===== src/rtl/div_seq.sv =====
// Sequential restoring divider, one quotient bit per clock, with optional
// two's-complement operands and a divide-by-zero shortcut.
module div_seq #(
    parameter int W = 8
) (
    input  logic         clk,
    input  logic         rst,
    input  logic         start,
    input  logic         signed_mode,
    input  logic [W-1:0] D,
    input  logic [W-1:0] divider,
    output logic [W-1:0] q,
    output logic [W-1:0] r,
    output logic         busy,
    output logic         valid,
    output logic         dbz,
    output logic [1:0]   dbg_state
);
    // Handshake: start is sampled on each rising clk and accepted only in IDLE or DONE.
    // valid drops on the accepting edge and rises once q/r/dbz are final; busy and valid are exclusive.
    localparam int CW = (W > 2) ? $clog2(W) : 1;

    typedef enum logic [1:0] {
        IDLE = 2'd0,
        CALC = 2'd1,
        FIX  = 2'd2,
        DONE = 2'd3
    } state_t;

    state_t         r_state;
    state_t         w_next;
    logic [CW-1:0]  r_cnt;
    logic [2*W-1:0] r_pr;
    logic [W-1:0]   r_dv;
    logic           r_neg_q;
    logic           r_neg_r;
    logic [W-1:0]   r_q;
    logic [W-1:0]   r_r;
    logic           r_busy;
    logic           r_valid;
    logic           r_dbz;

    logic           w_accept;
    logic [W-1:0]   w_d_mag;
    logic [W-1:0]   w_dv_mag;
    logic [2*W:0]   w_shift;
    logic [W:0]     w_hi;
    logic [W:0]     w_sub;
    logic           w_ge;
    logic [2*W-1:0] w_pr_next;

    assign w_accept = start && (r_state == IDLE || r_state == DONE);
    assign w_d_mag  = (signed_mode && D[W-1]) ? -D : D;
    assign w_dv_mag = (signed_mode && divider[W-1]) ? -divider : divider;

    // The shifted remainder needs W+1 bits: it can reach 2*divisor-1 before the subtract.
    assign w_shift   = {r_pr, 1'b0};
    assign w_hi      = w_shift[2*W:W];
    assign w_ge      = (w_hi >= {1'b0, r_dv});
    assign w_sub     = w_hi - {1'b0, r_dv};
    assign w_pr_next = {(w_ge ? w_sub[W-1:0] : w_hi[W-1:0]), w_shift[W-1:1], w_ge};

    always_ff @(posedge clk or posedge rst) begin
        if (rst) begin
            r_state <= IDLE;
        end else begin
            r_state <= w_next;
        end
    end

    always_comb begin
        w_next = r_state;
        case (r_state)
            IDLE, DONE: begin
                if (start) begin
                    w_next = (divider == '0) ? DONE : CALC;
                end
            end
            CALC: begin
                if (r_cnt == '0) begin
                    w_next = FIX;
                end
            end
            FIX:     w_next = DONE;
            default: w_next = IDLE;
        endcase
    end

    always_ff @(posedge clk or posedge rst) begin
        if (rst) begin
            r_cnt   <= '0;
            r_pr    <= '0;
            r_dv    <= '0;
            r_neg_q <= 1'b0;
            r_neg_r <= 1'b0;
            r_q     <= '0;
            r_r     <= '0;
            r_busy  <= 1'b0;
            r_valid <= 1'b0;
            r_dbz   <= 1'b0;
        end else begin
            case (r_state)
                IDLE, DONE: begin
                    if (w_accept) begin
                        if (divider == '0) begin
                            r_q     <= '1;
                            r_r     <= D;
                            r_dbz   <= 1'b1;
                            r_valid <= 1'b1;
                            r_busy  <= 1'b0;
                        end else begin
                            r_cnt   <= CW'(W - 1);
                            r_pr    <= {{W{1'b0}}, w_d_mag};
                            r_dv    <= w_dv_mag;
                            r_neg_q <= signed_mode && (D[W-1] ^ divider[W-1]);
                            r_neg_r <= signed_mode && D[W-1];
                            r_dbz   <= 1'b0;
                            r_valid <= 1'b0;
                            r_busy  <= 1'b1;
                        end
                    end
                end
                CALC: begin
                    r_pr <= w_pr_next;
                    if (r_cnt != '0) begin
                        r_cnt <= r_cnt - CW'(1);
                    end
                end
                FIX: begin
                    // Most-negative / -1 wraps naturally: its magnitude quotient is already 2^(W-1).
                    r_q     <= r_neg_q ? -r_pr[W-1:0] : r_pr[W-1:0];
                    r_r     <= r_neg_r ? -r_pr[2*W-1:W] : r_pr[2*W-1:W];
                    r_busy  <= 1'b0;
                    r_valid <= 1'b1;
                end
                default: begin
                    r_busy <= 1'b0;
                end
            endcase
        end
    end

    assign q         = r_q;
    assign r         = r_r;
    assign busy      = r_busy;
    assign valid     = r_valid;
    assign dbz       = r_dbz;
    assign dbg_state = r_state;

endmodule


===== config.mk =====
export PLATFORM = ihp-sg13g2
export DESIGN_NAME = div_seq
export DESIGN_NICKNAME = d
export VERILOG_FILES = /design/src/rtl/div_seq.sv
export SDC_FILE = /design/constraint.sdc
export NUM_CORES = 1
export LEC_CHECK = 0
export ABC_AREA = 0
export ABC_CLOCK_PERIOD_IN_PS = 4800
export BUFFER_PORTS_ARGS = -buffer_cell sg13g2_buf_2
export CAP_MARGIN = 15
export CORE_ASPECT_RATIO = 0.5
export CORE_UTILIZATION = 55
export CTS_CLUSTER_DIAMETER = 40
export DETAILED_ROUTE_END_ITERATION = 12
export GPL_TIMING_DRIVEN = 0
export PLACE_DENSITY = 0.76
export SLEW_MARGIN = 20
export SYNTH_ARGS = -nofsm -noshare
export SYNTH_HDL_FRONTEND = slang
export SYNTH_SLANG_ARGS = --single-unit

===== constraint.sdc =====
create_clock -name clk -period 4.8 [get_ports clk]
set_input_delay 1.2 -clock clk [delete_from_list [all_inputs] [get_ports clk]]
set_output_delay 1.2 -clock clk [all_outputs]
set_load 0.01 [all_outputs]

==> flow_summary.yaml, run 1 <==
finish:
  seq_area_mm2: 0.00245
  final_area_mm2: 0.00650
  fillCellCount: 502
  drive_gt1_share_pct: 16.0
  diodes: 0
  final_nets: 479
  areaGrowthSynthToFinish_pct: 13.2
  layoutNonFillerInstCount: 463
  multi_input_area_mm2: 0.00293
  postLayoutCoreUtil_pct: 66.4
routing:
  wirelength_um: 11100
  via_per_inst: 6.19
  vias: 2866
  dr.pass1.iters: 4
  drc_errors: 0
  drt_iter0_drc: 215
  routedWlPerCell_um: 24.0
  antenna_left: 0
worst_setup_path:
  crit_arrival_ns: 2.67
  startpoint_type: "input port"
  rr_endpoint: "r_pr[9]"
  r2r_cells: 9
  worst_setup_path_end_kind: "flip-flop"
  criticalPathCategory: "input port to flip-flop"
  r2r_setup_slack_ns: 3.18
  required_ns: 4.84
  r2r_start: "r_pr[7]"
  critPathMaxFanout: 8
pwr:
  ir_drop_uv: 9470
  cellPowerDensity_mw_per_mm2: 324
  leakage_nw: 241
timing:
  fin_skew_ns: 0.00307
  drv_fanout: 0
  fin_crit_ns: 2.63
  hold_viol: 0
  hold_ws_ns: 0.283
  tightestPinTransition_ns: 0.240
  fmax_mhz: 380
  rsz0062_at_grt: "no"
  finalCritPeriodShare_pct: 54.8
  finalSetupTns_ns: 0
  timing.slew.headroom_pct: 90.4
  drv_slew: 0
  setup_violations: 0
die:
  die-area_mm2: 0.0192
  boundaryPins: 41
  die_x_um: 179
  core-area_mm2: 0.00980
  num_rows: 18
  die_h_um: 107
  initial_core_util_pct: 58.6
  taps: 0
cts:
  ctsResizeCount: 0
  clock_tree.root_cell: "buf_8"
  cts_max_level: 3
  cts_tree: "built"
  cts_setup_buffers: 0
  clock_path_buffers: 2
  clkLatencyLatePin_ns: 0.17
  clock_sinks: 50
  cts_buffers: 9
  clk_pin_slew_worst_paths_ns: 0.03
  cts-hold-fix-buffers: 0
hold_path:
  min_path_cells: 2
  hold_start: "r[0]"
  hold_end: "r[0]"
  hold_class: "flip-flop to flip-flop"
place:
  port_buffers: 40
  gp_congestion: 0.508
  dp_hpwl_um: 8920
  place_area_mm2: 0.00626
  dp.cells: 448
global_route:
  grt_pass1_vias: 2848
  grt_first_pass_wirelength_um: 18100
  track_usage_pct: 8.27
  antenna_found_initial: 0
  grt_overflow: 0
  grt_start_max_net_pins: 9
synthesis:
  synth-main-ff-cell: "dfrbpq_1"
  seq_area_frac_synth_pct: 42.7
  syn-num-nets: 407
  synth_mux_area_share_pct: 0.316
  synthXorXnorAreaFrac_pct: 9.61
  synthCells: 387
  yosys_warnings: 1
  synth_cell_types: 36
  avgSynthCellArea_um2: 14.8
  synthSimpleGateAreaFrac_pct: 23.7
  synth_area_mm2: 0.00574
  ys_ff_latch: 50
  synth_comb_area_leader: "simple AND/OR/NAND/NOR gates"
  synth_compound_area_share_pct: 17.4
outcome:
  status: "finished, final reports clean"
job:
  maxCapViolCount: 0
==> worst max-delay path by stage <==
| stage | from | endpoint | cells past startpoint |
|---|---|---|---|
| finish | divider[0] | r_pr[9] | 12 |
| global route | divider[0] | r_pr[9] | 12 |
| CTS | divider[0] | r_pr[9] | 12 |
| detailed placement | divider[0] | r_pr[9] | 12 |
| global placement | rst | r_dv[1] | 2 |
| floorplan | divider[1] | r_pr[11] | 10 |
==> cells in the mapped netlist, types with 2 or more instances <==
master     n  area [um2]
nor3_1     8        72.6
dfrbpq_1  50        2450
and2_1     4        36.3
nor2b_1   12         109
nand2b_1  15         136
a21oi_1   34         308
a21o_1     3        38.1
buf_4      6        87.1
xor2_1    15         218
or2_1      5        45.4
inv_1     26         142
nand2_1   46         334
a22oi_1   13         141
buf_8      3        70.8
nor2_1    30         218
xnor2_1   23         334
nand4_1    2        21.8
a221oi_1   3        43.5
nor3_2     6        98.0
buf_1      6        43.5
nand3_1    6        54.4
buf_2      2        18.1
nor4_2     2        43.5
nor4_1     2        21.8
nand3b_1   4        50.8
or3_1      2        25.4
o21ai_1   50         454
==> state kept, by name (all words and copies together), names as in the netlist <==
register and count:
r_neg_q 1, busy 1, q 8, r_pr 16, r_cnt 3, r 8, dbg_state 2, dbz 1
r_dv 8, valid 1, r_neg_r 1
==> power breakdown <==
group / internal, mW / total [mW] / switching, mW
combinational: 0.418 / 0.902 / 0.484
clock: 0.142 / 0.250 / 0.108
sequential: 0.838 / 0.957 / 0.119
total: 1.40 / 2.11 / 0.710
==> worst max-delay path: stages <==
cell and delay [ns]:
buf_2 0.08, nor4_2 0.16, nor2b_2 0.16, and3_2 0.19, nand2b_1 0.15, a21oi_1 0.11, a21o_1 0.09, buf_4 0.11
buf_4 0.09, buf_1 0.18, nand2_1 0.09, o21ai_1 0.05
==> cell families (layout without fill, tap and decap cells) <==
logic type / Yosys count / after routing
and+or+nand+nor: 151 / 151
muxes: 1 / 1
DFF: 50 / 50
buffers and inverters: 43 / 119
AOI/OAI and AO/OA: 104 / 104
xor gates and xnor gates: 38 / 38
==> layout by cell type (no fill, tap or decap), types with 3 or more instances in the layout <==
cell,n
a22oi_1,13
buf_1,27
xor2_1,15
a21oi_1,34
nand2_1,46
nor3_2,6
buf_4,6
inv_1,32
and2_1,4
nand3_1,6
o21ai_1,50
buf_2,42
nor3_1,8
nor2b_1,12
nand2b_1,15
or2_1,5
dfrbpq_1,50
a221oi_1,3
nand3b_1,4
a21o_1,3
nor2_1,30
buf_8,12
xnor2_1,23
==> per-stage QoR <==
| stage | setup WS, ns | total power, mW |
|---|---|---|
| finish | 2.17 | 2.11 |
| global route | 2.06 | 2.25 |
| CTS | 2.18 | 2.11 |
| detailed placement | 2.01 | 1.85 |
| global placement | 2.14 | 1.78 |
| floorplan | 2.45 | 1.60 |
==> per-layer routing <==
layer / wire length, um / global-route usage, % / up-vias
Metal1: - / - / 1493
Metal2: 5650 / 21.1 / 1287
Metal3: 4980 / 12.7 / 86
Metal4: 496 / 0.416 / 0
Metal5: 0 / 0 / -
==> cell type report <==
class                      instances  share of cell area [%]
clock buffer                       9                    3.27
multi-input combinational        294                    45.1
buffer                            17                    3.38
sequential                        50                    37.7
timing repair buffer              61                    7.93
clock inverter                     6                   0.502
inverter                          26                    2.18
Note: power is estimated with default switching activity, not from simulation.
==> run 2, diff against run 1 <==
--- a/config.mk
+++ b/config.mk
@@ -6,15 +6,15 @@
 export NUM_CORES = 1
 export LEC_CHECK = 0
 export ABC_AREA = 0
-export ABC_CLOCK_PERIOD_IN_PS = 4800
+export ABC_CLOCK_PERIOD_IN_PS = 2150
 export BUFFER_PORTS_ARGS = -buffer_cell sg13g2_buf_2
 export CAP_MARGIN = 15
 export CORE_ASPECT_RATIO = 0.5
-export CORE_UTILIZATION = 55
+export CORE_UTILIZATION = 53
 export CTS_CLUSTER_DIAMETER = 40
 export DETAILED_ROUTE_END_ITERATION = 12
 export GPL_TIMING_DRIVEN = 0
-export PLACE_DENSITY = 0.76
+export PLACE_DENSITY = 0.77
 export SLEW_MARGIN = 20
 export SYNTH_ARGS = -nofsm -noshare
 export SYNTH_HDL_FRONTEND = slang
==> constraint.sdc (replaced) <==
create_clock -name clk -period 2.15 [get_ports clk]
set_input_delay 0.5375 -clock clk [delete_from_list [all_inputs] [get_ports clk]]
set_output_delay 0.5375 -clock clk [all_outputs]
set_load 0.01 [all_outputs]
==> run 2 against run 1 <==
Critical path depth stayed put. Flip-flop and latch count unchanged. First-iteration DRC count decreased by 13%. Final area unchanged.
==> flow_summary.yaml, run 2 (synthesis gave the netlist of run 1 again) <==
timing:
  tightestPinTransition_ns: 0.239
  hold_ws_ns: 0.281
  setup_violations: 0
  fin_skew_ns: 0.00359
  finalSetupTns_ns: 0
  fmax_mhz: 510
  drv_fanout: 0
  fin_crit_ns: 1.96
  timing.slew.headroom_pct: 90.5
  finalCritPeriodShare_pct: 91.2
  worst_slack_ns: 0.190
  rsz0062_at_grt: "no"
  drv_slew: 0
  hold_viol: 0
routing:
  drt_iter0_drc: 186
  antenna_left: 0
  wl_metal4_um: 221
  vias: 2828
  routedWlPerCell_um: 23.5
  wl_metal2_um: 5680
  route.metal3.wl_um: 4960
  drc_errors: 0
  dr.pass1.iters: 4
  wirelength_um: 10900
  via_per_inst: 6.11
pwr:
  cellPowerDensity_mw_per_mm2: 721
  ir_drop_uv: 6640
  p_total_mw: 4.69
  switching_power_mw: 1.57
  switching_share_pct: 33.4
  power_frac_clock_pct: 11.9
  combPwrFrac_pct: 42.5
  leakage_nw: 289
  p_seq_share_pct: 45.6
  internal_power_mw: 3.12
worst_setup_path:
  rr_endpoint: "r_pr[11]"
  r2r_start: "r_pr[7]"
  critPathMaxFanout: 8
  worst_setup_path_end_kind: "flip-flop"
  startpoint_type: "input port"
  r2r_setup_slack_ns: 0.54
  required_ns: 2.19
  r2r_cells: 9
  criticalPathCategory: "input port to flip-flop"
  crit_arrival_ns: 2.00
job:
  maxCapViolCount: 0
place:
  place_ws_ns: 0.0427
  dp_hpwl_um: 8500
  dp.cells: 448
  place_area_mm2: 0.00626
  port_buffers: 40
  gp_congestion: 0.513
cts:
  cts_setup_buffers: 0
  cts_tree: "built"
  ctsResizeCount: 0
  clk_pin_slew_worst_paths_ns: 0.03
  clock_sinks: 50
  cts_max_level: 3
  cts-hold-fix-buffers: 0
  clkLatencyLatePin_ns: 0.18
  clock_tree.root_cell: "buf_8"
  clock_path_buffers: 2
  cts_buffers: 9
finish:
  layoutNonFillerInstCount: 463
  areaGrowthSynthToFinish_pct: 13.2
  final_nets: 479
  drive_gt1_share_pct: 16.0
  final_cell_mix: "o21ai_1, dfrbpq_1, nand2_1"
  final_area_mm2: 0.00650
  postLayoutCoreUtil_pct: 61.6
  regMostFlops: "r_pr"
  largest_reg_flops: 16
  diodes: 0
die:
  core-area_mm2: 0.0105
  die-area_mm2: 0.0198
  die_x_um: 182
  num_rows: 19
  boundaryPins: 41
  taps: 0
  initial_core_util_pct: 54.4
  die_h_um: 109
global_route:
  grt_overflow: 0
  grt_pass1_vias: 2804
  grt_start_max_net_pins: 9
  antenna_found_initial: 0
  track_usage_pct: 7.51
  grt_first_pass_wirelength_um: 17400
hold_path:
  hold_end: "r[3]"
  min_path_cells: 2
  hold_class: "flip-flop to flip-flop"
  hold_start: "r[3]"
outcome:
  status: "finished, final reports clean"
==> run 2: cell counts in the layout (fill, tap and decap cells not counted) <==
No cell type changed its count.
==> run 2: critical path, cell delays in order <==
cell      delay [ns]
buf_2           0.08
nor4_2          0.16
nor2b_2         0.15
and3_2          0.19
nand2b_1        0.16
nand3_1         0.09
a21o_1          0.12
buf_4           0.11
buf_4           0.09
buf_1           0.18
nand2_1         0.09
o21ai_1         0.04
==> run 2: power groups by stage <==
stage | Sequential, mW | Combinational, mW | Clock, mW
final | 2.14 | 1.99 | 0.559
after global routing | 2.18 | 2.21 | 0.604
after CTS | 2.14 | 1.98 | 0.569
after detailed placement | 2.15 | 1.97 | 0
after global placement | 2.13 | 1.87 | 0
after floorplan | 2.11 | 1.46 | 0
==> run 2: layout make-up <==
cell class / instances / area [um2]
fill: 566 / 4050
multi-input combinational: 294 / 2930
sequential: 50 / 2450
timing repair buffer: 61 / 515
buffer: 17 / 220
clock buffer: 9 / 212
inverter: 26 / 142
clock inverter: 6 / 32.7
==> run 2: worst max path at each step <==
stage | from | to
after CTS | divider[1] | r_pr[10]
after global routing | divider[0] | r_pr[9]
after global placement | rst | r_dv[3]
after floorplan | divider[1] | r_pr[11]
after detailed placement | divider[1] | r_pr[10]
final | divider[1] | r_pr[11]
==> run 2: per-layer routing <==
layer / track usage (%) / share of wire [%]
Metal5: 0 / 0
Metal4: 0 / 2.0
Metal3: 12.2 / 46
Metal2: 18.5 / 52
==> run 3, diff against run 2 <==
--- a/config.mk
+++ b/config.mk
@@ -14,7 +14,7 @@
 export CTS_CLUSTER_DIAMETER = 40
 export DETAILED_ROUTE_END_ITERATION = 12
 export GPL_TIMING_DRIVEN = 0
-export PLACE_DENSITY = 0.77
+export PLACE_DENSITY_LB_ADDON = 0.15
 export SLEW_MARGIN = 20
 export SYNTH_ARGS = -nofsm -noshare
 export SYNTH_HDL_FRONTEND = slang
==> run 3 against run 2 <==
Final area stayed put. Hold slack better by 0.0047 ns. Power is 0.18% higher. Flip-flop and latch count stayed put. Utilization stayed put. Clock power hardly changed. Largest power group unchanged. Highest routed layer unchanged.
==> flow_summary.yaml, run 3 (synthesis gave the netlist of run 1 again) <==
pwr:
  cellPowerDensity_mw_per_mm2: 722
  ir_drop_uv: 5580
  leakage_nw: 284
  p_total_mw: 4.70
finish:
  fillCellCount: 585
  multi_input_area_mm2: 0.00293
  areaGrowthSynthToFinish_pct: 13.2
  seq_area_mm2: 0.00245
  final_cell_mix: "o21ai_1, dfrbpq_1, nand2_1"
  regMostFlops: "r_pr"
  drive_gt1_share_pct: 16.0
  final_nets: 479
  postLayoutCoreUtil_pct: 61.6
  largest_reg_flops: 16
  diodes: 0
die:
  boundaryPins: 41
  core-area_mm2: 0.0105
  die-area_mm2: 0.0198
  die_h_um: 109
  die_x_um: 182
  taps: 0
  num_rows: 19
  initial_core_util_pct: 54.4
timing:
  finalCritPeriodShare_pct: 91.8
  fmax_mhz: 507
  drv_fanout: 0
  timing.slew.headroom_pct: 89.7
  fin_crit_ns: 1.97
  tightestPinTransition_ns: 0.259
  finalSetupTns_ns: 0
  rsz0062_at_grt: "no"
  hold_ws_ns: 0.285
  worst_slack_ns: 0.177
  fin_skew_ns: 0.00490
  setup_violations: 0
  drv_slew: 0
  hold_viol: 0
job:
  maxCapViolCount: 0
global_route:
  grt_first_pass_wirelength_um: 18000
  track_usage_pct: 7.70
  grtUsagemetal3_pct: 13.0
  gr-usage-metal2_pct: 18.4
  grt_busiest_layer: "Metal2"
  grt_use_metal4_pct: 0
  grt_pass1_vias: 2924
  antenna_found_initial: 0
  grt_overflow: 0
  grt_start_max_net_pins: 9
routing:
  drc_errors: 0
  routedWlPerCell_um: 23.6
  antenna_left: 0
  wirelength_um: 10900
  drt_iter0_drc: 144
  via_per_inst: 6.03
  vias: 2792
  dr.pass1.iters: 4
cts:
  cts_max_level: 3
  clk_pin_slew_worst_paths_ns: 0.03
  ctsResizeCount: 0
  clock_path_buffers: 2
  cts_setup_buffers: 0
  cts_buffers: 9
  clkLatencyLatePin_ns: 0.17
  clock_sinks: 50
  cts-hold-fix-buffers: 0
  cts_tree: "built"
  clock_tree.root_cell: "buf_8"
worst_setup_path:
  startpoint_type: "input port"
  cp-startpoint: "divider[1]"
  worst_setup_path_end_kind: "flip-flop"
  crit_arrival_ns: 2.01
  criticalPathCategory: "input port to flip-flop"
  required_ns: 2.18
  r2r_start: "r_pr[7]"
  critPathMaxFanout: 8
outcome:
  status: "finished, final reports clean"
hold_path:
  hold_start: "busy"
  hold_class: "flip-flop to flip-flop"
place:
  dp_hpwl_um: 8790
  gp_congestion: 0.484
  place_ws_ns: 0.0115
  port_buffers: 40
==> run 3: cell counts in the layout (fill, tap and decap cells not counted) <==
Identical to the previous run, type by type.
==> run 3: critical path, stage by stage <==
cell and delay, ns:
buf_2 0.08, nor4_2 0.16, nor2b_2 0.16, and3_2 0.20
nand2b_1 0.15, a21oi_1 0.11, a21o_1 0.10, buf_4 0.11
buf_8 0.07, buf_1 0.18, nand2_1 0.10, o21ai_1 0.06
==> run 3: final timing paths <==
path / to / slack [ns] / depth (start not counted)
max: r_pr[12] / 0.18 / 12
min: busy / 0.29 / 2
min in group asynchronous: r[6] / 0.74 / 3
max in group asynchronous: r_pr[6] / 0.94 / 5
max reg2reg: r_pr[12] / 0.53 / 9
min reg2reg: busy / 0.29 / 2
==> run 3: final cells by class <==
type	count	area share (%)
repair buffers	61	7.93
plain buffers	17	3.38
flip-flops and latches	50	37.7
multi-input cells	294	45.1
clock inverters	6	0.502
clock buffers	9	3.27
inverters	26	2.18
==> run 3: layer usage <==
metal	vias to the layer above	part of all wire [%]	wire (um)
Metal4	0	1.9	213
Metal3	50	46	5070
Metal1	1494	-	-
Metal2	1248	52	5650
Metal5	-	0	0
==> run 3: metrics by stage <==
step | instance area [um2] | cells
after floorplan | 5740 | 387
after CTS | 6500 | 463
after global routing | 6500 | 463
final | 6500 | 463
after detailed placement | 6260 | 448
after global placement | 6100 | 427
==> run 3: power breakdown <==
part	switching (mW)	total, mW	internal (mW)
registers	0.262	2.13	1.87
logic	1.07	2.01	0.933
clock network	0.239	0.556	0.317
total	1.58	4.70	3.12
